This run uses the ASAP7 PDK with modified .lib files. The gates' delay, capacitance and power values were changed, so the results differ from those of the original ASAP7. The other PDK files (.lef, .gds, wire RC) are unchanged.

### src/rtl/ov2640_pkg.sv
// Shared constants and state encodings for the OV2640 power-up / SCCB configuration block.
package ov2640_pkg;

    localparam logic [15:0] ROM_END       = 16'hFFFF;
    localparam logic [15:0] ROM_DELAY     = 16'hFFF0;
    localparam logic [7:0]  OV2640_DEV_ID = 8'h60;

    typedef enum logic [3:0] {
        CFG_IDLE   = 4'd0,
        CFG_HWRST  = 4'd1,
        CFG_BOOT   = 4'd2,
        CFG_FETCH  = 4'd3,
        CFG_DECODE = 4'd4,
        CFG_DELAY  = 4'd5,
        CFG_WRITE  = 4'd6,
        CFG_NEXT   = 4'd7,
        CFG_FINISH = 4'd8
    } cfg_state_t;

    typedef enum logic [2:0] {
        ENG_IDLE      = 3'd0,
        ENG_START     = 3'd1,
        ENG_BIT_LO    = 3'd2,
        ENG_BIT_HI    = 3'd3,
        ENG_STOP_LO   = 3'd4,
        ENG_STOP_HI   = 3'd5,
        ENG_STOP_FREE = 3'd6
    } eng_phase_t;

    function automatic int max3(input int a, input int b, input int c);
        int m;
        m = (a > b) ? a : b;
        return (m > c) ? m : c;
    endfunction

endpackage

### src/rtl/sccb_write_engine.sv
// SCCB 3-phase write engine: START, {DEV_ID, reg, val} each followed by a released
// don't-care bit, then STOP and one quarter-pair of bus-free time before wr_done.
module sccb_write_engine
    import ov2640_pkg::*;
#(
    parameter int         SCCB_QTR = 125,
    parameter logic [7:0] DEV_ID   = OV2640_DEV_ID
) (
    input  logic       i_clk,
    input  logic       i_rst,
    input  logic       i_wr_start,
    input  logic [7:0] i_reg_addr,
    input  logic [7:0] i_reg_val,
    output logic       o_sio_c,
    output logic       o_sio_d_out,
    output logic       o_sio_d_oe,
    output logic       o_busy,
    output logic       o_wr_done
);

    localparam int             QW           = $clog2(2 * SCCB_QTR);
    localparam logic [QW-1:0]  L_QTR        = QW'(SCCB_QTR - 1);
    localparam logic [QW-1:0]  L_HALF       = QW'(2 * SCCB_QTR - 1);
    // Drive mask per bit slot, MSB first: the 9th slot of each phase is released.
    localparam logic [26:0]    L_DRIVE_MASK = 27'b111111110_111111110_111111110;

    eng_phase_t     r_phase;
    logic [QW-1:0]  r_qcnt;
    logic [4:0]     r_bit_idx;
    logic [26:0]    r_shift;
    logic [26:0]    r_drive;
    logic           r_sio_c;
    logic           r_sio_d;
    logic           r_sio_oe;
    logic           r_wr_done;
    logic           w_cnt_qtr;
    logic           w_cnt_end;

    assign w_cnt_qtr   = (r_qcnt == L_QTR);
    assign w_cnt_end   = (r_qcnt == L_HALF);
    assign o_sio_c     = r_sio_c;
    assign o_sio_d_out = r_sio_d;
    assign o_sio_d_oe  = r_sio_oe;
    assign o_busy      = (r_phase != ENG_IDLE);
    assign o_wr_done   = r_wr_done;

    always_ff @(posedge i_clk or posedge i_rst) begin
        if (i_rst) begin
            r_phase   <= ENG_IDLE;
            r_qcnt    <= '0;
            r_bit_idx <= '0;
            r_shift   <= '0;
            r_drive   <= '0;
            r_sio_c   <= 1'b1;
            r_sio_d   <= 1'b1;
            r_sio_oe  <= 1'b0;
            r_wr_done <= 1'b0;
        end else begin
            r_wr_done <= 1'b0;
            if (r_phase != ENG_IDLE) begin
                r_qcnt <= w_cnt_end ? '0 : r_qcnt + 1'b1;
            end
            case (r_phase)
                ENG_IDLE: begin
                    if (i_wr_start) begin
                        r_phase   <= ENG_START;
                        r_qcnt    <= '0;
                        r_bit_idx <= '0;
                        r_sio_oe  <= 1'b1;
                        r_sio_d   <= 1'b0;
                        r_shift   <= {DEV_ID, 1'b1, i_reg_addr, 1'b1, i_reg_val, 1'b1};
                        r_drive   <= L_DRIVE_MASK;
                    end
                end
                ENG_START: begin
                    if (w_cnt_end) begin
                        r_phase <= ENG_BIT_LO;
                        r_sio_c <= 1'b0;
                    end
                end
                ENG_BIT_LO: begin
                    // Data moves mid-way through the low half so it is settled well before SIO_C rises.
                    if (w_cnt_qtr) begin
                        r_sio_d  <= r_shift[26];
                        r_sio_oe <= r_drive[26];
                    end
                    if (w_cnt_end) begin
                        r_phase <= ENG_BIT_HI;
                        r_sio_c <= 1'b1;
                    end
                end
                ENG_BIT_HI: begin
                    if (w_cnt_end) begin
                        r_sio_c <= 1'b0;
                        r_shift <= {r_shift[25:0], 1'b1};
                        r_drive <= {r_drive[25:0], 1'b0};
                        if (r_bit_idx == 5'd26) begin
                            r_phase  <= ENG_STOP_LO;
                            r_sio_oe <= 1'b1;
                            r_sio_d  <= 1'b0;
                        end else begin
                            r_bit_idx <= r_bit_idx + 5'd1;
                            r_phase   <= ENG_BIT_LO;
                        end
                    end
                end
                ENG_STOP_LO: begin
                    if (w_cnt_end) begin
                        r_phase <= ENG_STOP_HI;
                        r_sio_c <= 1'b1;
                    end
                end
                ENG_STOP_HI: begin
                    if (w_cnt_end) begin
                        r_phase  <= ENG_STOP_FREE;
                        r_sio_oe <= 1'b0;
                        r_sio_d  <= 1'b1;
                    end
                end
                ENG_STOP_FREE: begin
                    if (w_cnt_end) begin
                        r_phase   <= ENG_IDLE;
                        r_wr_done <= 1'b1;
                    end
                end
                default: r_phase <= ENG_IDLE;
            endcase
        end
    end

endmodule

### src/rtl/ov2640_sccb_config.sv
// OV2640 power-up sequencer: PWDN/RESETB timing, boot wait, then walks the config ROM
// issuing one SCCB write per {reg,val} entry, with FFF0 delay and FFFF end markers.
module ov2640_sccb_config
    import ov2640_pkg::*;
#(
    parameter logic [7:0] DEV_ID       = OV2640_DEV_ID,
    parameter int         SCCB_QTR     = 125,
    parameter int         RESET_CYCLES = 50_000,
    parameter int         BOOT_CYCLES  = 500_000,
    parameter int         DELAY_CYCLES = 500_000,
    parameter int         ROM_AW       = 8
) (
    input  logic              i_clk,
    input  logic              i_rst,
    input  logic              i_start,
    output logic [ROM_AW-1:0] o_rom_addr,
    input  logic [15:0]       i_rom_data,
    output logic              o_sio_c,
    output logic              o_sio_d_out,
    output logic              o_sio_d_oe,
    output logic              o_cam_pwdn,
    output logic              o_cam_resetb,
    output logic              o_cfg_busy,
    output logic              o_cfg_done,
    output logic [3:0]        o_cfg_state
);

    localparam int CW = $clog2(max3(RESET_CYCLES, BOOT_CYCLES, DELAY_CYCLES) + 1);

    cfg_state_t         r_state;
    logic [CW-1:0]      r_cnt;
    logic [ROM_AW-1:0]  r_rom_addr;
    logic               r_pwdn;
    logic               r_resetb;
    logic               r_busy;
    logic               r_done;
    logic               w_is_end;
    logic               w_is_delay;
    logic               w_wr_start;
    logic               w_wr_done;
    logic               w_eng_busy;

    // Engine handshake: w_wr_start is a one-cycle request taken only while the engine is
    // idle; w_wr_done is a one-cycle completion after the bus is free again.
    assign w_is_end   = (i_rom_data == ROM_END);
    assign w_is_delay = (i_rom_data == ROM_DELAY);
    assign w_wr_start = (r_state == CFG_DECODE) && !w_is_end && !w_is_delay && !w_eng_busy;

    assign o_rom_addr   = r_rom_addr;
    assign o_cam_pwdn   = r_pwdn;
    assign o_cam_resetb = r_resetb;
    assign o_cfg_busy   = r_busy;
    assign o_cfg_done   = r_done;
    assign o_cfg_state  = r_state;

    sccb_write_engine #(
        .SCCB_QTR (SCCB_QTR),
        .DEV_ID   (DEV_ID)
    ) u_engine (
        .i_clk       (i_clk),
        .i_rst       (i_rst),
        .i_wr_start  (w_wr_start),
        .i_reg_addr  (i_rom_data[15:8]),
        .i_reg_val   (i_rom_data[7:0]),
        .o_sio_c     (o_sio_c),
        .o_sio_d_out (o_sio_d_out),
        .o_sio_d_oe  (o_sio_d_oe),
        .o_busy      (w_eng_busy),
        .o_wr_done   (w_wr_done)
    );

    always_ff @(posedge i_clk or posedge i_rst) begin
        if (i_rst) begin
            r_state    <= CFG_IDLE;
            r_cnt      <= '0;
            r_rom_addr <= '0;
            r_pwdn     <= 1'b1;
            r_resetb   <= 1'b0;
            r_busy     <= 1'b0;
            r_done     <= 1'b0;
        end else begin
            case (r_state)
                CFG_IDLE: begin
                    if (i_start) begin
                        r_state    <= CFG_HWRST;
                        r_pwdn     <= 1'b0;
                        r_resetb   <= 1'b0;
                        r_busy     <= 1'b1;
                        r_done     <= 1'b0;
                        r_cnt      <= '0;
                        r_rom_addr <= '0;
                    end
                end
                CFG_HWRST: begin
                    if (r_cnt == CW'(RESET_CYCLES - 1)) begin
                        r_resetb <= 1'b1;
                        r_cnt    <= '0;
                        r_state  <= CFG_BOOT;
                    end else begin
                        r_cnt <= r_cnt + 1'b1;
                    end
                end
                CFG_BOOT: begin
                    if (r_cnt == CW'(BOOT_CYCLES - 1)) begin
                        r_cnt   <= '0;
                        r_state <= CFG_FETCH;
                    end else begin
                        r_cnt <= r_cnt + 1'b1;
                    end
                end
                // ROM data is registered on the address, so give it one cycle to arrive.
                CFG_FETCH: r_state <= CFG_DECODE;
                CFG_DECODE: begin
                    if (w_is_end) begin
                        r_state <= CFG_FINISH;
                    end else if (w_is_delay) begin
                        r_cnt   <= '0;
                        r_state <= CFG_DELAY;
                    end else if (!w_eng_busy) begin
                        r_state <= CFG_WRITE;
                    end
                end
                CFG_DELAY: begin
                    if (r_cnt == CW'(DELAY_CYCLES - 1)) begin
                        r_cnt   <= '0;
                        r_state <= CFG_NEXT;
                    end else begin
                        r_cnt <= r_cnt + 1'b1;
                    end
                end
                CFG_WRITE: begin
                    if (w_wr_done) begin
                        r_state <= CFG_NEXT;
                    end
                end
                CFG_NEXT: begin
                    if (r_rom_addr == '1) begin
                        r_state <= CFG_FINISH;
                    end else begin
                        r_rom_addr <= r_rom_addr + 1'b1;
                        r_state    <= CFG_FETCH;
                    end
                end
                CFG_FINISH: begin
                    r_busy  <= 1'b0;
                    r_done  <= 1'b1;
                    r_state <= CFG_IDLE;
                end
                default: r_state <= CFG_IDLE;
            endcase
        end
    end

endmodule
### config.mk
export PLATFORM = asap7
export DESIGN_NAME = ov2640_sccb_config
export DESIGN_NICKNAME = d
export VERILOG_FILES = /design/src/rtl/ov2640_pkg.sv /design/src/rtl/sccb_write_engine.sv /design/src/rtl/ov2640_sccb_config.sv
export SDC_FILE = /design/constraint.sdc
export NUM_CORES = 1
export LEC_CHECK = 0
export BC_NLDM_LIB_FILES = /design/modified/asap7sc7p5t_AO_RVT_FF_nldm_211120.lib /design/modified/asap7sc7p5t_INVBUF_RVT_FF_nldm_220122.lib /design/modified/asap7sc7p5t_OA_RVT_FF_nldm_211120.lib /design/modified/asap7sc7p5t_SIMPLE_RVT_FF_nldm_211120.lib /design/modified/asap7sc7p5t_SEQ_RVT_FF_nldm_220123.lib
export BUFFER_PORTS_ARGS = -buffer_cell BUFx2_ASAP7_75t_R
export CAP_MARGIN = 20
export CORE_ASPECT_RATIO = 0.75
export CORE_UTILIZATION = 45
export CORNER = BC
export CTS_BUF_LIST = BUFx8_ASAP7_75t_R
export CTS_CLUSTER_SIZE = 20
export DETAILED_ROUTE_END_ITERATION = 16
export PLACE_DENSITY_LB_ADDON = 0.2
export SYNTH_ARGS = -nofsm -noshare
export SYNTH_HDL_FRONTEND = slang
export SYNTH_SLANG_ARGS = --single-unit
### constraint.sdc
# times in ps, capacitances in fF
create_clock -name i_clk -period 360 [get_ports i_clk]
set_input_delay 72 -clock i_clk [delete_from_list [all_inputs] [get_ports i_clk]]
set_output_delay 72 -clock i_clk [all_outputs]
set_load 3 [all_outputs]
### asap7_excerpts/config.mk
# Some lines of asap7/config.mk
# A value set with ?= is a default, which the design's own settings replace.
export DONT_USE_CELLS          = *x1p*_ASAP7* *xp*_ASAP7*
export DONT_USE_CELLS          += SDF* ICG*
export IO_PLACER_H             ?= M4
export IO_PLACER_V             ?= M5
export PLACE_DENSITY ?= 0.60
export MIN_ROUTING_LAYER       ?= M2
export MIN_CLK_ROUTING_LAYER   ?= M4
export MAX_ROUTING_LAYER       ?= M7
### asap7_excerpts/tech.lef
# Some lines of asap7/lef/asap7_tech_1x_201209.lef
LAYER M1
  TYPE ROUTING ;
  DIRECTION VERTICAL ;
  PITCH 0.036 ;
  WIDTH 0.018 ;
END M1
LAYER M2
  TYPE ROUTING ;
  DIRECTION HORIZONTAL ;
  WIDTH 0.018 ;
  PITCH 0.045 0.036 ;
END M2
LAYER M3
  TYPE ROUTING ;
  DIRECTION VERTICAL ;
  PITCH 0.036 ;
  WIDTH 0.018 ;
END M3
LAYER M4
  TYPE ROUTING ;
  DIRECTION HORIZONTAL ;
  PITCH 0.048 ;
  WIDTH 0.024 ;
END M4
LAYER M5
  TYPE ROUTING ;
  DIRECTION VERTICAL ;
  PITCH 0.048 ;
  WIDTH 0.024 ;
END M5
LAYER M6
  TYPE ROUTING ;
  DIRECTION HORIZONTAL ;
  PITCH 0.064 ;
  WIDTH 0.032 ;
END M6
LAYER M7
  TYPE ROUTING ;
  DIRECTION VERTICAL ;
  PITCH 0.064 ;
  WIDTH 0.032 ;
  TYPE ROUTING ;
  DIRECTION VERTICAL ;
END M7
# Some lines of asap7/lef/asap7sc7p5t_28_R_1x_220121a.lef
SITE asap7sc7p5t
  CLASS CORE ;
  SIZE 0.054 BY 0.270 ;
END asap7sc7p5t
### asap7_excerpts/setRC.tcl
# Some lines of asap7/setRC.tcl
# kohm/um and fF/um, for estimates until the routed wires are extracted.
set_layer_rc -layer M2 -resistance 4.62311E-02 -capacitance 1.84542E-01
set_layer_rc -layer M3 -resistance 3.63251E-02 -capacitance 1.53955E-01
set_layer_rc -layer M4 -resistance 2.03083E-02 -capacitance 1.89434E-01
set_layer_rc -layer M5 -resistance 1.93005E-02 -capacitance 1.71593E-01
set_layer_rc -layer M6 -resistance 1.18619E-02 -capacitance 1.76146E-01
set_layer_rc -layer M7 -resistance 1.25311E-02 -capacitance 1.47030E-01
set_wire_rc -signal -resistance 3.23151E-02 -capacitance 1.73323E-01
set_wire_rc -clock -resistance 5.13971E-02 -capacitance 1.44549E-01
### asap7_excerpts/modified/cells.lib
/* modified .lib (not the original values) */
/* Excerpt of the modified library that the flow read. Cells: for some kinds of gate, the type with
   the most total area after synthesis of run 1. It also covers part of the worst setup path after
   layout of run 1. Delay tables are given for some arcs of that path, cut to the rows and columns
   near its slews and loads. Where several tables fit an arc's edges, the slowest sets its delay;
   tables that set no delay on this path are left out. Further tables are examples, with their first
   few index points only. All files have the units and conditions of the first. Everything else is
   left out. */
/* /design/modified/asap7sc7p5t_AO_RVT_FF_nldm_211120.lib (modified) */
library (asap7sc7p5t_AO_RVT_FF_nldm_211120) {
  delay_model : table_lookup;
  capacitive_load_unit (1,ff);
  leakage_power_unit : "1pW";
  time_unit : "1ps";
  voltage_unit : "1V";
  nom_voltage : 0.77;
  lu_table_template (delay_template_7x7_x1) {
    variable_1 : input_net_transition;
    variable_2 : total_output_net_capacitance;
  }
  power_lut_template (power_template_7x7_x1) {
    variable_1 : input_transition_time;
    variable_2 : total_output_net_capacitance;
  }
  cell (AOI21x1_ASAP7_75t_R) {
    area : 0.11664;
    pin (Y) {
      direction : output;
      function : "(!A1 * !B) + (!A2 * !B)";
      max_capacitance : 23.04;
      timing () {
        related_pin : "B";
        timing_sense : negative_unate;
        timing_type : combinational;
        when : "(A1 * !A2)";
        cell_rise (delay_template_7x7_x1) {
          index_1 ("10, 20, 40");
          index_2 ("0.36, 0.72, 1.44");
          values ( \
            "10.3845, 11.6675, 14.1418", \
            "13.0508, 14.7631, 17.8726", \
            "16.6957, 18.9019, 22.989" \
          );
        }
      }
    }
    pin (A1) {
      direction : input;
      capacitance : 0.991832;
      rise_capacitance : 0.978624;
      fall_capacitance : 0.991832;
    }
    pin (A2) {
      direction : input;
      capacitance : 0.871816;
      rise_capacitance : 0.871072;
      fall_capacitance : 0.871816;
    }
    pin (B) {
      direction : input;
      capacitance : 0.993296;
      rise_capacitance : 0.993296;
      fall_capacitance : 0.991304;
    }
  }
  cell (AOI22x1_ASAP7_75t_R) {
    area : 0.1458;
    leakage_power () {
      value : 85.8921;
    }
    pin (Y) {
      direction : output;
      function : "(!A1 * !B1) + (!A1 * !B2) + (!A2 * !B1) + (!A2 * !B2)";
      max_capacitance : 46.08;
      internal_power () {
        related_pin : "B2";
        when : "(!A1 * !A2 * B1)";
        rise_power (power_template_7x7_x1) {
          index_1 ("5, 10");
          index_2 ("0.72, 1.44, 2.88");
          values ( \
            "0.745898, 0.755374, 0.764859", \
            "0.730934, 0.74068, 0.751575" \
          );
        }
      }
    }
    pin (A1) {
      direction : input;
      capacitance : 0.959128;
      rise_capacitance : 0.959128;
      fall_capacitance : 0.945536;
    }
    pin (A2) {
      direction : input;
      capacitance : 1.06797;
      rise_capacitance : 1.06797;
      fall_capacitance : 1.06762;
    }
    pin (B1) {
      direction : input;
      capacitance : 0.882552;
      rise_capacitance : 0.881968;
      fall_capacitance : 0.882552;
    }
    pin (B2) {
      direction : input;
      capacitance : 0.998848;
      rise_capacitance : 0.98716;
      fall_capacitance : 0.998848;
    }
  }
}
/* /design/modified/asap7sc7p5t_INVBUF_RVT_FF_nldm_220122.lib (modified) */
library (asap7sc7p5t_INVBUF_RVT_FF_nldm_211120) {
  lu_table_template (delay_template_7x7_x1) {
    variable_1 : input_net_transition;
    variable_2 : total_output_net_capacitance;
  }
  cell (BUFx2_ASAP7_75t_R) {
    area : 0.0729;
    leakage_power () {
      value : 36.531;
    }
    pin (Y) {
      direction : output;
      function : "A";
      max_capacitance : 92.16;
      timing () {
        related_pin : "A";
        timing_sense : positive_unate;
        timing_type : combinational;
        cell_rise (delay_template_7x7_x1) {
          index_1 ("5, 10");
          index_2 ("1.44, 2.88");
          values ( \
            "12.448, 14.6914", \
            "13.9437, 16.1814" \
          );
        }
      }
    }
    pin (A) {
      direction : input;
      capacitance : 0.450093;
      rise_capacitance : 0.450093;
      fall_capacitance : 0.449831;
    }
  }
  cell (INVx1_ASAP7_75t_R) {
    area : 0.04374;
    leakage_power () {
      value : 22.8313;
    }
    pin (Y) {
      direction : output;
      function : "!A";
      max_capacitance : 46.08;
      timing () {
        related_pin : "A";
        timing_sense : negative_unate;
        timing_type : combinational;
        cell_rise (delay_template_7x7_x1) {
          index_1 ("5, 10");
          index_2 ("0.72, 1.44");
          values ( \
            "4.47881, 6.18182", \
            "5.75337, 7.632" \
          );
        }
      }
    }
    pin (A) {
      direction : input;
      capacitance : 0.670042;
      rise_capacitance : 0.670004;
      fall_capacitance : 0.670042;
    }
  }
}
/* /design/modified/asap7sc7p5t_OA_RVT_FF_nldm_211120.lib (modified) */
library (asap7sc7p5t_OA_RVT_FF_nldm_211120) {
  lu_table_template (delay_template_7x7_x1) {
    variable_1 : input_net_transition;
    variable_2 : total_output_net_capacitance;
  }
  cell (OA211x2_ASAP7_75t_R) {
    area : 0.11664;
    leakage_power () {
      value : 54.935;
    }
    pin (Y) {
      direction : output;
      function : "(A1 * B * C) + (A2 * B * C)";
      max_capacitance : 92.16;
      timing () {
        related_pin : "B";
        timing_sense : positive_unate;
        timing_type : combinational;
        when : "(A1 * A2 * C)";
        cell_fall (delay_template_7x7_x1) {
          index_1 ("40, 80");
          index_2 ("1.44, 2.88, 5.76");
          values ( \
            "44.3183, 47.7067, 53.1568", \
            "57.9329, 61.5829, 67.2995" \
          );
        }
      }
    }
    pin (A1) {
      direction : input;
      capacitance : 0.432933;
      rise_capacitance : 0.429311;
      fall_capacitance : 0.432933;
    }
    pin (A2) {
      direction : input;
      capacitance : 0.456335;
      rise_capacitance : 0.456054;
      fall_capacitance : 0.456335;
    }
    pin (B) {
      direction : input;
      capacitance : 0.349614;
      rise_capacitance : 0.349614;
      fall_capacitance : 0.344233;
    }
    pin (C) {
      direction : input;
      capacitance : 0.357809;
      rise_capacitance : 0.357809;
      fall_capacitance : 0.351314;
    }
  }
}
/* /design/modified/asap7sc7p5t_SIMPLE_RVT_FF_nldm_211120.lib (modified) */
library (asap7sc7p5t_SIMPLE_RVT_FF_nldm_250407) {
  lu_table_template (delay_template_7x7) {
    variable_1 : input_net_transition;
    variable_2 : total_output_net_capacitance;
  }
  power_lut_template (power_template_7x7) {
    variable_1 : input_transition_time;
    variable_2 : total_output_net_capacitance;
  }
  cell (AND2x2_ASAP7_75t_R) {
    area : 0.08748;
    cell_leakage_power : 56.6615;
    leakage_power () {
      value : 56.6615;
    }
    pin (Y) {
      direction : output;
      function : "(A * B)";
      max_capacitance : 92.16;
    }
    pin (A) {
      direction : input;
      capacitance : 0.531595;
      rise_capacitance : 0.531595;
      fall_capacitance : 0.520982;
    }
    pin (B) {
      direction : input;
      capacitance : 0.54239;
      rise_capacitance : 0.541571;
      fall_capacitance : 0.54239;
    }
  }
  cell (AND4x1_ASAP7_75t_R) {
    area : 0.10206;
    pin (Y) {
      direction : output;
      function : "(A * B * C * D)";
      max_capacitance : 46.08;
      timing () {
        related_pin : "C";
        timing_sense : positive_unate;
        timing_type : combinational;
        cell_rise (delay_template_7x7) {
          index_1 ("5, 10, 20");
          index_2 ("1.44, 2.88");
          values ( \
            "20.2556, 24.324", \
            "20.8891, 24.9493", \
            "22.0896, 26.1468" \
          );
        }
      }
    }
    pin (A) {
      direction : input;
      capacitance : 0.618135;
      rise_capacitance : 0.617005;
      fall_capacitance : 0.618135;
    }
    pin (B) {
      direction : input;
      capacitance : 0.577027;
      rise_capacitance : 0.577027;
      fall_capacitance : 0.567117;
    }
    pin (C) {
      direction : input;
      capacitance : 0.575384;
      rise_capacitance : 0.575384;
      fall_capacitance : 0.564594;
    }
    pin (D) {
      direction : input;
      capacitance : 0.592253;
      rise_capacitance : 0.592253;
      fall_capacitance : 0.580777;
    }
  }
  cell (NAND2x1_ASAP7_75t_R) {
    area : 0.08748;
    cell_leakage_power : 29.2091;
    leakage_power () {
      value : 29.2091;
    }
    pin (Y) {
      direction : output;
      function : "(!A) + (!B)";
      max_capacitance : 46.08;
      internal_power () {
        related_pin : "B";
        rise_power (power_template_7x7) {
          index_1 ("5, 10");
          index_2 ("0.72, 1.44, 2.88");
          values ( \
            "0.352229, 0.3851, 0.415177", \
            "0.321254, 0.349773, 0.382945" \
          );
        }
      }
    }
    pin (A) {
      direction : input;
      capacitance : 1.1653;
      rise_capacitance : 1.1653;
      fall_capacitance : 1.12893;
    }
    pin (B) {
      direction : input;
      capacitance : 1.16699;
      rise_capacitance : 1.16526;
      fall_capacitance : 1.16699;
    }
  }
  cell (NAND3x1_ASAP7_75t_R) {
    area : 0.16038;
    pin (Y) {
      direction : output;
      function : "(!A) + (!B) + (!C)";
      max_capacitance : 46.08;
      timing () {
        related_pin : "C";
        timing_sense : negative_unate;
        timing_type : combinational;
        cell_fall (delay_template_7x7) {
          index_1 ("10, 20");
          index_2 ("2.88, 5.76, 11.52");
          values ( \
            "17.4399, 25.6955, 42.108", \
            "19.363, 27.8242, 44.2692" \
          );
        }
      }
    }
    pin (A) {
      direction : input;
      capacitance : 1.53433;
      rise_capacitance : 1.52957;
      fall_capacitance : 1.53433;
    }
    pin (B) {
      direction : input;
      capacitance : 1.49252;
      rise_capacitance : 1.49252;
      fall_capacitance : 1.44405;
    }
    pin (C) {
      direction : input;
      capacitance : 1.44008;
      rise_capacitance : 1.44008;
      fall_capacitance : 1.38641;
    }
  }
  cell (NOR2x1_ASAP7_75t_R) {
    area : 0.08748;
    cell_leakage_power : 19.7253;
    leakage_power () {
      value : 19.7253;
    }
    pin (Y) {
      direction : output;
      function : "(!A * !B)";
      max_capacitance : 46.08;
      timing () {
        related_pin : "A";
        timing_sense : negative_unate;
        timing_type : combinational;
        cell_rise (delay_template_7x7) {
          index_1 ("5, 10, 20");
          index_2 ("0.72, 1.44, 2.88");
          values ( \
            "9.6102, 12.2858, 17.519", \
            "11.3364, 14.0974, 19.3568", \
            "13.5603, 16.8522, 22.6962" \
          );
        }
      }
    }
    pin (A) {
      direction : input;
      capacitance : 1.19838;
      rise_capacitance : 1.15803;
      fall_capacitance : 1.19838;
    }
    pin (B) {
      direction : input;
      capacitance : 1.21461;
      rise_capacitance : 1.21461;
      fall_capacitance : 1.21245;
    }
  }
  cell (OR3x1_ASAP7_75t_R) {
    area : 0.08748;
    cell_leakage_power : 41.4998;
    leakage_power () {
      value : 41.4998;
    }
    pin (Y) {
      direction : output;
      function : "(A) + (B) + (C)";
      max_capacitance : 46.08;
      timing () {
        related_pin : "A";
        timing_sense : positive_unate;
        timing_type : combinational;
        cell_rise (delay_template_7x7) {
          index_1 ("5, 10");
          index_2 ("0.72, 1.44, 2.88");
          values ( \
            "10.4848, 12.6694, 16.7641", \
            "11.9618, 14.1492, 18.2517" \
          );
        }
      }
    }
    pin (A) {
      direction : input;
      capacitance : 0.758286;
      rise_capacitance : 0.758286;
      fall_capacitance : 0.756862;
    }
    pin (B) {
      direction : input;
      capacitance : 0.711297;
      rise_capacitance : 0.697694;
      fall_capacitance : 0.711297;
    }
    pin (C) {
      direction : input;
      capacitance : 0.749671;
      rise_capacitance : 0.734469;
      fall_capacitance : 0.749671;
    }
  }
  cell (TIEHIx1_ASAP7_75t_R) {
    area : 0.04374;
    cell_leakage_power : 0.501611;
    leakage_power () {
      value : 0.501611;
    }
    pin (H) {
      direction : output;
      function : "1";
    }
  }
  cell (XNOR2x2_ASAP7_75t_R) {
    area : 0.16038;
    cell_leakage_power : 115.774;
    leakage_power () {
      value : 115.774;
    }
    pin (Y) {
      direction : output;
      function : "(A * B) + (!A * !B)";
      max_capacitance : 92.16;
      timing () {
        related_pin : "A";
        timing_sense : non_unate;
        timing_type : combinational;
        cell_rise (delay_template_7x7) {
          index_1 ("5, 10");
          index_2 ("1.44, 2.88");
          values ( \
            "26.5412, 29.4435", \
            "28.0201, 30.9293" \
          );
        }
      }
    }
    pin (A) {
      direction : input;
      capacitance : 0.822502;
      rise_capacitance : 0.817631;
      fall_capacitance : 0.822502;
    }
    pin (B) {
      direction : input;
      capacitance : 0.770898;
      rise_capacitance : 0.770898;
      fall_capacitance : 0.697845;
    }
  }
}
/* /design/modified/asap7sc7p5t_SEQ_RVT_FF_nldm_220123.lib (modified) */
library (asap7sc7p5t_SEQ_RVT_FF_nldm_220123) {
  lu_table_template (delay_template_7x7) {
    variable_1 : input_net_transition;
    variable_2 : total_output_net_capacitance;
  }
  power_lut_template (passive_power_template_7x1) {
    variable_1 : input_transition_time;
  }
  cell (DFFASRHQNx1_ASAP7_75t_R) {
    area : 0.37908;
    leakage_power () {
      value : 127.75;
    }
    pin (QN) {
      direction : output;
      function : "IQN";
      max_capacitance : 46.08;
      timing () {
        related_pin : "CLK";
        timing_sense : non_unate;
        timing_type : rising_edge;
        cell_rise (delay_template_7x7) {
          index_1 ("5, 10, 20");
          index_2 ("0.72, 1.44");
          values ( \
            "30.294, 33.1902", \
            "31.5364, 34.4408", \
            "33.7568, 36.6615" \
          );
        }
      }
    }
    pin (CLK) {
      direction : input;
      capacitance : 0.493089;
      rise_capacitance : 0.493089;
      fall_capacitance : 0.492899;
      internal_power () {
        when : "(!D * !RESETN * !SETN * !QN)";
        rise_power (passive_power_template_7x1) {
          index_1 ("5, 10, 20");
          values ( \
            "0.444885, 0.438448, 0.432213" \
          );
        }
      }
    }
    pin (D) {
      direction : input;
      capacitance : 0.61096;
      rise_capacitance : 0.61096;
      fall_capacitance : 0.608101;
    }
    pin (RESETN) {
      direction : input;
      capacitance : 0.786851;
      rise_capacitance : 0.786851;
      fall_capacitance : 0.784297;
    }
    pin (SETN) {
      direction : input;
      capacitance : 1.14117;
      rise_capacitance : 1.13887;
      fall_capacitance : 1.14117;
    }
    ff (IQN,IQNN) {
      clear : "!SETN";
      clocked_on : "CLK";
      next_state : "!D";
      preset : "!RESETN";
    }
  }
}
# results with the modified .lib
## The excerpt's cells in the synthesized netlist of run 1

Instances and area:

| cell type | number | area (um^2) |
|---|---|---|
| DFFASRHQNx1 | 108 | 40.941 |
| AOI22x1 | 28 | 4.082 |
| NAND2x1 | 36 | 3.149 |
| AND2x2 | 32 | 2.799 |
| AOI21x1 | 23 | 2.683 |
| OA211x2 | 21 | 2.449 |
| XNOR2x2 | 14 | 2.245 |
| BUFx2 | 26 | 1.895 |
| INVx1 | 42 | 1.837 |
| OR3x1 | 18 | 1.575 |
| AND4x1 | 15 | 1.531 |
| NOR2x1 | 16 | 1.400 |
| NAND3x1 | 4 | 0.642 |
| TIEHIx1 | 1 | 0.044 |
| types not in the excerpt (27) | 149 | 15.936 |
| total | 533 | 83.208 |

## Worst setup path after layout of run 1, arc by arc

Extracted parasitics: loads include the wires, and delays are computed at the effective capacitance, not at the whole load.

- Kind: input to register
- Input arrival: 72.0 ps

Arcs:

| cell type | arc | edge in and out | input wire delay (ps) | input transition (ps) | fanout | load capacitance (fF) | cell delay (ps) | output arrival (ps) |
|---|---|---|---|---|---|---|---|---|
| BUFx2 | A to Y | rise to rise | 0.0 | 0.1 | 2 | 2.12 | 11.9 | 84.0 |
| AND4x1 | C to Y | rise to rise | 0.3 | 9.5 | 1 | 2.73 | 24.1 | 108.4 |
| NAND3x1 | C to Y | rise to fall | 0.7 | 19.2 | 7 | 7.46 | 31.4 | 140.5 |
| OA211x2 | A1 to Y | fall to fall | 1.9 | 57.9 | 3 | 2.73 | 41.6 | 183.9 |
| OA21x2 | A2 to Y | fall to fall | 0.2 | 17.3 | 26 | 20.70 | 51.5 | 235.7 |
| OA211x2 | B to Y | fall to fall | 4.0 | 72.3 | 1 | 1.12 | 54.5 | 294.2 |
| AOI21x1 | B to Y | fall to rise | 0.1 | 13.9 | 1 | 0.81 | 13.2 | 307.5 |

- Arrival: 307.6 ps
- Data required time: 387.6 ps
- Slack: 80.1 ps

# results with the modified .lib
==> results of run 1 <==
[cell usage in the layout (no fill, tap or decap), types with 21 or more instances in the layout]
| cell type | netlist | layout |
|---|---|---|
| AOI22x1 | 28 | 28 |
| TIEHIx1 | 1 | 108 |
| AND2x2 | 32 | 32 |
| INVx1 | 42 | 42 |
| AOI21x1 | 23 | 23 |
| AND3x1 | 28 | 28 |
| BUFx2 | 26 | 37 |
| AO21x1 | 22 | 22 |
| OA211x2 | 21 | 21 |
| NAND2x1 | 36 | 36 |
| DFFASRHQNx1 | 108 | 108 |
[stage by stage]
| stage | cells | setup WS, ps | cell area, um^2 | utilization [%] |
|---|---|---|---|---|
| 2_1_floorplan | 640 | 53.6 | 87.9 | - |
| 3_3_place_gp | 730 | 45.0 | 90.5 | 49.8 |
| 5_1_grt | 746 | 73.4 | 92.9 | 51.1 |
| 4_1_cts | 746 | 83.3 | 92.9 | 51.1 |
| 3_5_place_dp | 730 | 41.6 | 90.5 | 49.8 |
| 6_report | 746 | 80.1 | 92.9 | 51.1 |
[power by group]
group	leakage [nW]	switching, mW	internal [mW]
logic	22.1	0.0244	0.00633
clock network	0.865	0.154	0.108
registers	8.68	0	0.450
[cell families after synthesis]
kind of cell / after synthesis / synth area share (%)
AND/OR/NAND/NOR: 183 / 20.7
other: 1 / 0.0526
buffers and inverters: 86 / 6.54
AO/OA/AOI/OAI: 138 / 20.2
XOR/XNOR: 17 / 3.28
flip-flops: 108 / 49.2
[routing by layer]
layer	vias up	wire length [um]	part of all wire, %	track usage (%)
M7	-	0	0	0
M6	0	0	0	0
M5	0	36	2.5	1.96
M4	38	93	6.5	2.12
M3	237	658	46	12.8
M2	3211	639	45	18.7
M1	2008	-	-	-
[Yosys cell counts (2+ instances only)]
cell type,number,area [um^2]
NAND3x1,4,0.642
DFFASRHQNx1,108,40.9
INVx2,4,0.233
AO21x1,22,1.92
AOI22x1,28,4.08
BUFx2,26,1.90
OR3x2,2,0.204
INVx1,42,1.84
AO22x1,4,0.525
BUFx3,6,0.525
OAI21x1,9,1.05
AO221x1,2,0.292
OR4x1,10,1.02
OA211x2,21,2.45
XOR2x2,3,0.481
AND4x2,2,0.233
BUFx4f,5,0.583
OR3x1,18,1.57
AND2x2,32,2.80
NAND2x1,36,3.15
XNOR2x2,14,2.25
OR5x1,7,0.816
OA21x2,10,1.02
OR2x2,7,0.612
AOI21x1,23,2.68
AND4x1,15,1.53
NOR3x1,3,0.481
NOR2x1,16,1.40
BUFx6f,2,0.292
OAI22x1,9,1.31
AND3x1,28,2.45
AO32x1,6,0.700
[flip-flops by register name, summed over array words and instances, names as in the netlist]
name,cells
u_engine.o_sio_d_out,1
o_cam_pwdn,1
u_engine.o_sio_d_oe,1
r_cnt,19
u_engine.r_phase,3
u_engine.r_shift,27
o_cfg_busy,1
u_engine.r_bit_idx,5
u_engine.r_drive,26
u_engine.o_sio_c,1
o_cam_resetb,1
u_engine.o_wr_done,1
o_rom_addr,8
o_cfg_state,4
u_engine.r_qcnt,8
o_cfg_done,1
[critical path, delay by kind of cell]
family | cells | cell delay [ps]
AO/OA/AOI/OAI | 4 | 161
AND/OR/NAND/NOR | 2 | 56
buffers and inverters | 1 | 12
[cell type report]
type | instances | area share (%)
clock buffers | 10 | 1.88
clock inverters | 6 | 0.722
inverters | 47 | 2.32
multi-input cells | 338 | 39.6
flip-flops and latches | 108 | 44.1
well taps | 86 | 2.70
tie cells | 108 | 5.09
repair buffers | 43 | 3.59
[how the worst min path moves through the flow]
stage / from / to / slack (ps)
final: u_engine.r_shift[9]$_DFFE_PP0P_ / u_engine.r_shift[9]$_DFFE_PP0P_ / 33
after global routing: u_engine.r_drive[8]$_DFFE_PP0P_ / u_engine.r_drive[9]$_DFFE_PP0P_ / 34
after CTS: u_engine.r_drive[8]$_DFFE_PP0P_ / u_engine.r_drive[9]$_DFFE_PP0P_ / 33
after detailed placement: u_engine.r_shift[9]$_DFFE_PP0P_ / u_engine.r_shift[9]$_DFFE_PP0P_ / 33
after global placement: u_engine.r_shift[9]$_DFFE_PP0P_ / u_engine.r_shift[9]$_DFFE_PP0P_ / 33
after floorplan: u_engine.r_shift[9]$_DFFE_PP0P_ / u_engine.r_shift[9]$_DFFE_PP0P_ / 32
==> run_results.csv, run 1 <==
group,metric,value,unit
run_status,outcome,"complete, no violations",
routing,wl,1430,um
floorplanning,initial_utilization,45.8,%
timing,hold_viol_final,0,
flow_run,max_cap_violations,0,
cells_and_area,nFillCells,971,
clock_network,clk_latency,40,ps
timing,setup_viol,0,
routing,vias,5494,
clock_network,cts_buffer_depth,2,
critical_path,crit_required,388,ps
global_route,grt_start_max_net_pins,60,
timing,tightest_slew,140,ps
synthesis,ys.flop_type,"DFFASRHQNx1",
critical_path,slowest_stage,"OA211x2",
clock_network,root_buffer,"BUFx8",
critical_path,worstPathArrival,308,ps
critical_path,r2r-end,"r_cnt[17]$_DFFE_PP0P_",
cells_and_area,finalNetCount,674,
synthesis,syn_inst,533,
critical_path,cp-end-kind,"flip-flop",
floorplanning,core-area,182,um^2
clock_network,cts_tree,"built",
timing,finalSetupTns,0,ps
power,total_power,0.742,mW
worst_hold_path,min_path_type,"reg2reg",
cells_and_area,antennaDiodeCount,0,
floorplanning,die_area,244,um^2
routing,ant_nets,0,
global_route,track_usage,7.18,%
routing,routedWlPerCell,1.91,um
power,power.density,7990,nW/um^2
timing,whs,32.9,ps
timing,maxSlewHeadroom,56.1,%
global_route,grt_first_pass_wirelength,2360,um
clock_network,htreeDepth,3,
critical_path,cp-startpoint,"i_rom_data[5]",
routing,firstDrtPassIters,4,
critical_path,path_max_fanout,26,
global_route,grt_overflow_total,0,
clock_network,cts_made_buffers,9,
cells_and_area,drive_above_1_share,24.1,%
critical_path,cp_cell_sequence,"BUFx2 -> AND4x1 -> NAND3x1 -> OA211x2 -> OA21x2 -> OA211x2 -> AOI21x1",
timing,grt_setup_unrepaired,"false",
timing,fin_crit_sh,77.8,%
floorplanning,rows,43,
synthesis,yosysWarnings,1,
cells_and_area,regArea,40.9,um^2
routing,viasPerCell,7.36,
synthesis,avgSynthCellArea,0.156,um^2
clock_network,cts_sinks,108,
clock_network,clkTransAtPathRegs,15,ps
critical_path,path_common_cell,"OA211x2",
placement,gp_congestion,0.559,
synthesis,synth.distinct_cells,41,
placement,dpl.hpwl,995,um
synthesis,yosysSeqAreaShare,49.2,%
critical_path,critical_path_class,"in2reg",
timing,final.min_clock_period,280,ps
routing,drc,0,
critical_path,timing.rr.start,"o_cfg_state[1]$_DFFE_PP0P_",
critical_path,slowest_delay,54,ps
worst_hold_path,worstHoldPathCells,1,
clock_network,ctsHoldBuffers,0,
timing,fin_skew,3.01,ps
clock_network,cts_resized,0,
floorplanning,die_width,17.7,um
cells_and_area,multi_input_area,36.8,um^2
synthesis,synthArstFlopShare,100,%
critical_path,start_kind,"input port",
synthesis,ys_seq_elements,108,
critical_path,reg2reg_slack,81,ps
routing,drt_iter0_drc,173,
floorplanning,fp.dieH,13.8,um
timing,fmax,3570,MHz
power,vdd_drop_max,0.00477,V
placement,io_buffers,37,
synthesis,synth.cell_area,83.2,um^2
global_route,grt_pass1_vias,4893,
power,leakage,31.6,nW
clock_network,cts_setup_buffers,0,
floorplanning,io_pins,38,
critical_path,ff2ff_path_depth,6,
critical_path,cp-endpoint,"u_engine.r_shift[17]$_DFFE_PP0P_",
cells_and_area,syn2layout_area_growth,11.6,%
timing,drv_slew,0,
Note: power is estimated with default switching activity, not from simulation.
==> run 2: changes to the inputs <==
- clock period: 360 -> 250 ps (I/O delays scaled with it)
# results with the modified .lib
==> run 2 against run 1 <==
  * Wire length rose by 2.0%
  * Critical path depth decreased by 1
  * Register-to-register slack got worse by 74 ps
  * Worst hold slack better by 0.49 ps
  * Global-route usage is 0.083 points higher
  * Critical path type is now reg2reg
  * Largest power group unchanged
==> run_results.csv, run 2 (synthesized netlist as in run 1, its figures left out) <==
group,metric,value,unit
global_route,grt_overflow_total,0,
placement,dp_cells,762,
routing,drc,0,
placement,io_buffers,37,
floorplanning,initial_utilization,45.8,%
critical_path,slowest_stage,"OR5x1",
timing,hold_viol_final,0,
timing,fin_crit_sh,97.1,%
floorplanning,fp.dieH,13.8,um
critical_path,crit_required,278,ps
timing,setup_viol,0,
cells_and_area,finalNetCount,709,
timing,drv_slew,0,
cells_and_area,post-route-util,52.8,%
power,switching_power,0.248,mW
floorplanning,rows,43,
timing,finalSetupTns,0,ps
clock_network,cts_sinks,108,
critical_path,cp_cell_sequence,"OR5x1 -> OR5x1 -> OA221x2 -> OR3x2 -> NOR2x1 -> AO221x1",
power,power.density,11200,nW/um^2
critical_path,cp-end-kind,"flip-flop",
global_route,grt_start_max_net_pins,40,
cells_and_area,largestRegisters,"u_engine.r_shift x27, u_engine.r_drive x26, r_cnt x19",
clock_network,htreeDepth,3,
critical_path,start_kind,"flip-flop",
cells_and_area,stdcell_count,781,
clock_network,clkTransAtPathRegs,14,ps
routing,viasPerCell,7.23,
placement,dpl.hpwl,1060,um
timing,grt_setup_unrepaired,"false",
timing,fmax,4120,MHz
routing,drt_iter0_drc,140,
run_status,outcome,"complete, no violations",
cells_and_area,top_register,"u_engine.r_shift",
power,seqPwrFrac,60.3,%
power,clock_power_share,35.1,%
routing,firstDrtPassIters,4,
global_route,grt_first_pass_wirelength,2380,um
global_route,grt_pass1_vias,5009,
power,pwr-share-comb,4.6,%
routing,vias,5646,
timing,maxSlewHeadroom,62.0,%
placement,placed_area,93.4,um^2
timing,tightest_slew,122,ps
flow_run,max_cap_violations,0,
power,vdd_drop_max,0.00464,V
routing,ant_nets,0,
clock_network,cts_made_buffers,9,
floorplanning,core-area,182,um^2
power,total_power,1.07,mW
cells_and_area,mostFrequentLayoutCells,"108 x DFFASRHQNx1, 108 x TIEHIx1, 43 x INVx1",
timing,fin_skew,2.33,ps
routing,wl,1460,um
placement,gp_congestion,0.559,
worst_hold_path,min_path_type,"reg2reg",
routing,routedWlPerCell,1.86,um
cells_and_area,final_area,96.0,um^2
power,leakage,33.6,nW
critical_path,path_common_cell,"OR5x1",
clock_network,cts_buffer_depth,2,
cells_and_area,drive_above_1_share,27.8,%
critical_path,slowest_delay,44,ps
clock_network,cts_tree,"built",
floorplanning,die_area,244,um^2
critical_path,worstPathArrival,271,ps
cells_and_area,largest_register_ffs,27,
global_route,track_usage,7.26,%
critical_path,path_max_fanout,4,
timing,final.min_clock_period,243,ps
power,p_int,0.826,mW
clock_network,cts_resized,0,
critical_path,critPathBufInv,0,
cells_and_area,antennaDiodeCount,0,
floorplanning,die_width,17.7,um
cells_and_area,syn2layout_area_growth,15.3,%
power,swShare,23.1,%
clock_network,clk_latency,40,ps
clock_network,root_buffer,"BUFx8",
critical_path,critical_path_class,"reg2reg",
critical_path,crit_family,"simple AND/OR/NAND/NOR gates",
floorplanning,io_pins,38,
[run 2: cell count changes in the layout (fill, tap and decap cells not counted), sizes merged]
cell / previous run / this run
BUF: 53 / 89
CKINVDC: 1 / 0
[run 2: path summary, 6_finish.rpt]
path | start | endpoint | slack [ps] | depth (start not counted)
worst max-delay path | r_cnt[0]$_DFFE_PP0P_ | o_cfg_state[1]$_DFFE_PP0P_ | 7 | 6
worst min-delay path | u_engine.r_shift[26]$_DFFE_PP0P_ | u_engine.r_shift[26]$_DFFE_PP0P_ | 33 | 1
worst min register to register | u_engine.r_shift[26]$_DFFE_PP0P_ | u_engine.r_shift[26]$_DFFE_PP0P_ | 33 | 1
worst max register to register | r_cnt[0]$_DFFE_PP0P_ | o_cfg_state[1]$_DFFE_PP0P_ | 7 | 6
max in group asynchronous | i_rst | u_engine.r_drive[13]$_DFFE_PP0P_ | 148 | 3
min in group asynchronous | i_rst | u_engine.r_qcnt[3]$_DFF_PP0_ | 36 | 2
[run 2: area by class of cell]
class / instances / area, um^2
Tie cell: 108 / 4.72
Inverter: 47 / 2.16
Tap cell: 86 / 2.51
Sequential cell: 108 / 40.9
Multi-Input combinational cell: 338 / 36.8
Fill cell: 948 / 85.9
Clock inverter: 5 / 0.335
Timing Repair Buffer: 78 / 6.58
Clock buffer: 11 / 1.92
[run 2: worst register-to-register path, stage by stage, from the launching register on]
cell and delay, ps:
DFFASRHQNx1 41, OR5x1 34, OR5x1 45, OA221x2 39
OR3x2 30, NOR2x1 14, AO221x1 28
[run 2: through the flow]
stage | setup slack, ps | hold WS [ps]
6_report | 7.14 | 33.4
5_1_grt | 1.96 | 34.5
4_1_cts | 5.55 | 33.1
3_5_place_dp | -0.255 | 33.0
3_3_place_gp | 3.07 | 33.3
2_1_floorplan | 5.51 | 31.6
[run 2: routing by layer]
layer | up-vias | routed length [um] | track usage [%]
M1 | 2078 | - | -
M2 | 3253 | 641 | 18.9
M3 | 274 | 663 | 12.8
M4 | 41 | 107 | 2.13
M5 | 0 | 42 | 2.12
M6 | 0 | 0 | 0
M7 | - | 0 | 0
[run 2: what timing repair did]
item                                   in CTS  in global routing
setup buffers                               0                  3
setup endpoints to repair                   0                  1
endpoints found under the hold margin       0                  0
hold buffers                                0                  0
[run 2: power groups by stage]
| stage | clock [mW] | sequential, mW | combinational (mW) |
|---|---|---|---|
| 2_1_floorplan | 0 | 0.667 | 0.0312 |
| 3_3_place_gp | 0 | 0.664 | 0.0483 |
| 3_5_place_dp | 0 | 0.664 | 0.0485 |
| 4_1_cts | 0.384 | 0.648 | 0.0486 |
| 5_1_grt | 0.402 | 0.647 | 0.0527 |
| 6_report | 0.377 | 0.648 | 0.0490 |
==> run 3: changes to the inputs <==
- SYNTH_HIERARCHICAL: default -> 1
- SYNTH_MINIMUM_KEEP_SIZE: default -> 0
# results with the modified .lib
==> run 3 against run 2 <==
  * Synthesized cell count rose by 14%
  * Die area rose by 6.4%
  * Synthesized area rose by 7.4%
  * Global-route usage rose by 1.4 points
  * Core utilization rose by 1.1 points
  * Worst hold slack got worse by 7.2 ps
  * Flip-flop and latch count did not move
  * Wire length rose by 23%
  * Sequential power rose by 3.2%
  * Critical path type unchanged
  * Critical endpoint is now u_engine/r_drive[2]$_DFFE_PP0P_
  * Highest routed layer unchanged
==> run_results.csv, run 3 <==
group,metric,value,unit
power,power.density,10700,nW/um^2
critical_path,path_max_fanout,13,
critical_path,crit_required,278,ps
cells_and_area,largestRegisters,"u_engine/r_shift x27, u_engine/r_drive x26, r_cnt x19",
critical_path,critical_path_class,"reg2reg",
floorplanning,io_pins,38,
floorplanning,die_area,259,um^2
placement,gp_congestion,0.594,
critical_path,slowest_stage,"DFFASRHQNx1",
global_route,grt_start_max_net_pins,47,
cells_and_area,mostFrequentLayoutCells,"108 x DFFASRHQNx1, 108 x TIEHIx1, 65 x BUFx3",
synthesis,ys.flop_type,"DFFASRHQNx1",
timing,final.min_clock_period,239,ps
critical_path,timing.rr.start,"o_cfg_state[1]$_DFFE_PP0P_",
synthesis,synth_top_area_cell,"DFFASRHQNx1",
flow_run,max_cap_violations,0,
synthesis,synth_most_common_cell,"DFFASRHQNx1",
clock_network,ctsHoldBuffers,0,
synthesis,yosysWarnings,33,
synthesis,synthArstFlopShare,100,%
global_route,track_usage,8.65,%
clock_network,cts_made_buffers,9,
global_route,grt_pass1_vias,5751,
power,p_int,0.836,mW
clock_network,cts_buffer_depth,2,
synthesis,ys_seq_elements,108,
synthesis,synth_commonest_cells,"108 x DFFASRHQNx1, 47 x INVx1, 46 x AOI21x1",
synthesis,synth_area_leaders,"DFFASRHQNx1 46%, AOI21x1 6.0%, OA21x2 4.1%, AND4x1 4.0%, OR4x1 3.5%",
power,swShare,24.5,%
power,clock_power_share,34.1,%
global_route,grt_overflow_total,0,
timing,setup_viol,0,
power,pwr-share-comb,5.4,%
timing,hold_viol_final,0,
global_route,grt_first_pass_wirelength,2930,um
cells_and_area,syn2layout_area_growth,16.1,%
timing,grt_setup_unrepaired,"false",
power,seqPwrFrac,60.4,%
cells_and_area,largest_register_ffs,27,
cells_and_area,antennaDiodeCount,0,
critical_path,r2r-end,"u_engine/r_drive[2]$_DFFE_PP0P_",
synthesis,avgSynthCellArea,0.147,um^2
clock_network,cts_setup_buffers,0,
cells_and_area,finalNetCount,799,
run_status,outcome,"complete, no violations",
timing,layout_setup_ws,10.8,ps
routing,firstDrtPassIters,3,
routing,wl,1790,um
clock_network,root_buffer,"BUFx8",
routing,viasPerCell,7.43,
synthesis,synth.cell_area,89.3,um^2
power,vdd_drop_max,0.00407,V
power,switching_power,0.272,mW
routing,routedWlPerCell,2.05,um
clock_network,cts_resized,0,
timing,fin_skew,2.88,ps
clock_network,clkTransAtPathRegs,16,ps
routing,drc,0,
synthesis,synth_top_area_share,45.8,%
cells_and_area,drive_above_1_share,29.0,%
clock_network,htreeDepth,3,
timing,maxSlewHeadroom,71.4,%
critical_path,worstPathArrival,267,ps
power,leakage,37.5,nW
floorplanning,initial_utilization,46.4,%
floorplanning,die_width,18.3,um
cells_and_area,top_register,"u_engine/r_shift",
floorplanning,rows,44,
routing,vias,6484,
cells_and_area,nFillCells,1021,
floorplanning,core-area,192,um^2
placement,dpl.hpwl,1320,um
clock_network,clk_latency,40,ps
clock_network,cts_sinks,108,
clock_network,cts_tree,"built",
critical_path,slowest_delay,35,ps
critical_path,reg2reg_slack,11,ps
worst_hold_path,min_path_type,"in2async",
critical_path,start_kind,"flip-flop",
routing,ant_nets,0,
timing,fin_crit_sh,95.7,%
timing,drv_slew,0,
routing,drt_iter0_drc,209,
timing,tightest_slew,91.4,ps
critical_path,cp_cell_sequence,"AND2x2 -> AND3x1 -> OAI21x1 -> NOR2x1 -> NOR2x2 -> AO21x2 -> OR2x2 -> BUFx6f -> AOI21x1",
floorplanning,fp.dieH,14.2,um
critical_path,ff2ff_path_depth,9,
timing,fmax,4180,MHz
placement,post-place-ws,-15.3,ps
timing,whs,26.2,ps
critical_path,cp-end-kind,"flip-flop",
placement,io_buffers,37,
synthesis,yosysSeqAreaShare,45.8,%
synthesis,synth.distinct_cells,41,
synthesis,syn_inst,607,
## run 3: cell count changes after synthesis, sizes merged, moves of 18 or more
cell	previous run	this run
AOI22	28	1
AOI21	23	46
OA21	10	36
AND4	17	35
NAND2	36	17
OR4	10	31
## run 3: through the flow
| stage | setup TNS (ps) | cell area [um^2] | utilization (%) | std cells | total power [mW] |
|---|---|---|---|---|---|
| floorplan | -525 | 94.4 | - | 713 | 0.728 |
| global route | 0 | 104 | 53.9 | 873 | 1.13 |
| CTS | 0 | 104 | 53.9 | 873 | 1.11 |
| detailed placement | -680 | 102 | 52.8 | 857 | 0.746 |
| global placement | -534 | 102 | 52.8 | 857 | 0.746 |
| finish | 0 | 104 | 53.9 | 873 | 1.11 |
## run 3: cell type report
type	count	area, um^2	area share, %
Sequential cell	108	40.9	39.5
Timing Repair Buffer	110	9.55	9.20
Inverter	48	2.17	2.09
Tie cell	108	4.72	4.55
Tap cell	88	2.57	2.47
Clock inverter	7	0.612	0.590
Multi-Input combinational cell	395	41.6	40.1
Clock buffer	9	1.57	1.52
## run 3: power groups by stage
stage,registers [mW],clock network (mW),logic (mW)
2_1_floorplan,0.690,0,0.0376
3_3_place_gp,0.687,0,0.0592
3_5_place_dp,0.687,0,0.0594
4_1_cts,0.669,0.386,0.0597
5_1_grt,0.668,0.401,0.0646
6_report,0.669,0.378,0.0603
## run 3: cell families (layout without fill, tap and decap cells)
kind of cell	count (synthesis)	count (layout)	synth area share, %
xor gates and xnor gates	11	11	1.97
and+or+nand+nor	212	212	23.0
other	2	108	0.0979
DFF	108	108	45.8
buffers and inverters	102	174	7.64
AOI/OAI and AO/OA	172	172	21.5
## run 3: layer usage
metal  share of wire (%)  routed length, um  GRT usage [%]
M2                    44                795           23.3
M3                    43                776           14.6
M4                    11                198           3.40
M5                   1.2                 22           1.33
M6                     0                  0              0
M7                     0                  0              0
## run 3: worst max-delay path by stage
stage | startpoint | to | slack, ps
6_report | o_cfg_state[1]$_DFFE_PP0P_ | u_engine/r_drive[2]$_DFFE_PP0P_ | 11
5_1_grt | o_cfg_state[1]$_DFFE_PP0P_ | u_engine/r_drive[2]$_DFFE_PP0P_ | 3
4_1_cts | o_cfg_state[1]$_DFFE_PP0P_ | u_engine/r_shift[18]$_DFFE_PP0P_ | 15
3_5_place_dp | i_rom_data[1] | u_engine/r_shift[15]$_DFFE_PP0P_ | -15
3_3_place_gp | i_rom_data[1] | u_engine/o_sio_d_oe$_DFFE_PP0P_ | -11
2_1_floorplan | i_rom_data[1] | u_engine/r_drive[1]$_DFFE_PP0P_ | -19
## run 3: critical path: cells and delay by family (launching register included)
family	cells	cell delay, ps
AO/OA/AOI/OAI	3	63
buffers and inverters	1	19
flip-flops	1	35
AND/OR/NAND/NOR	5	102
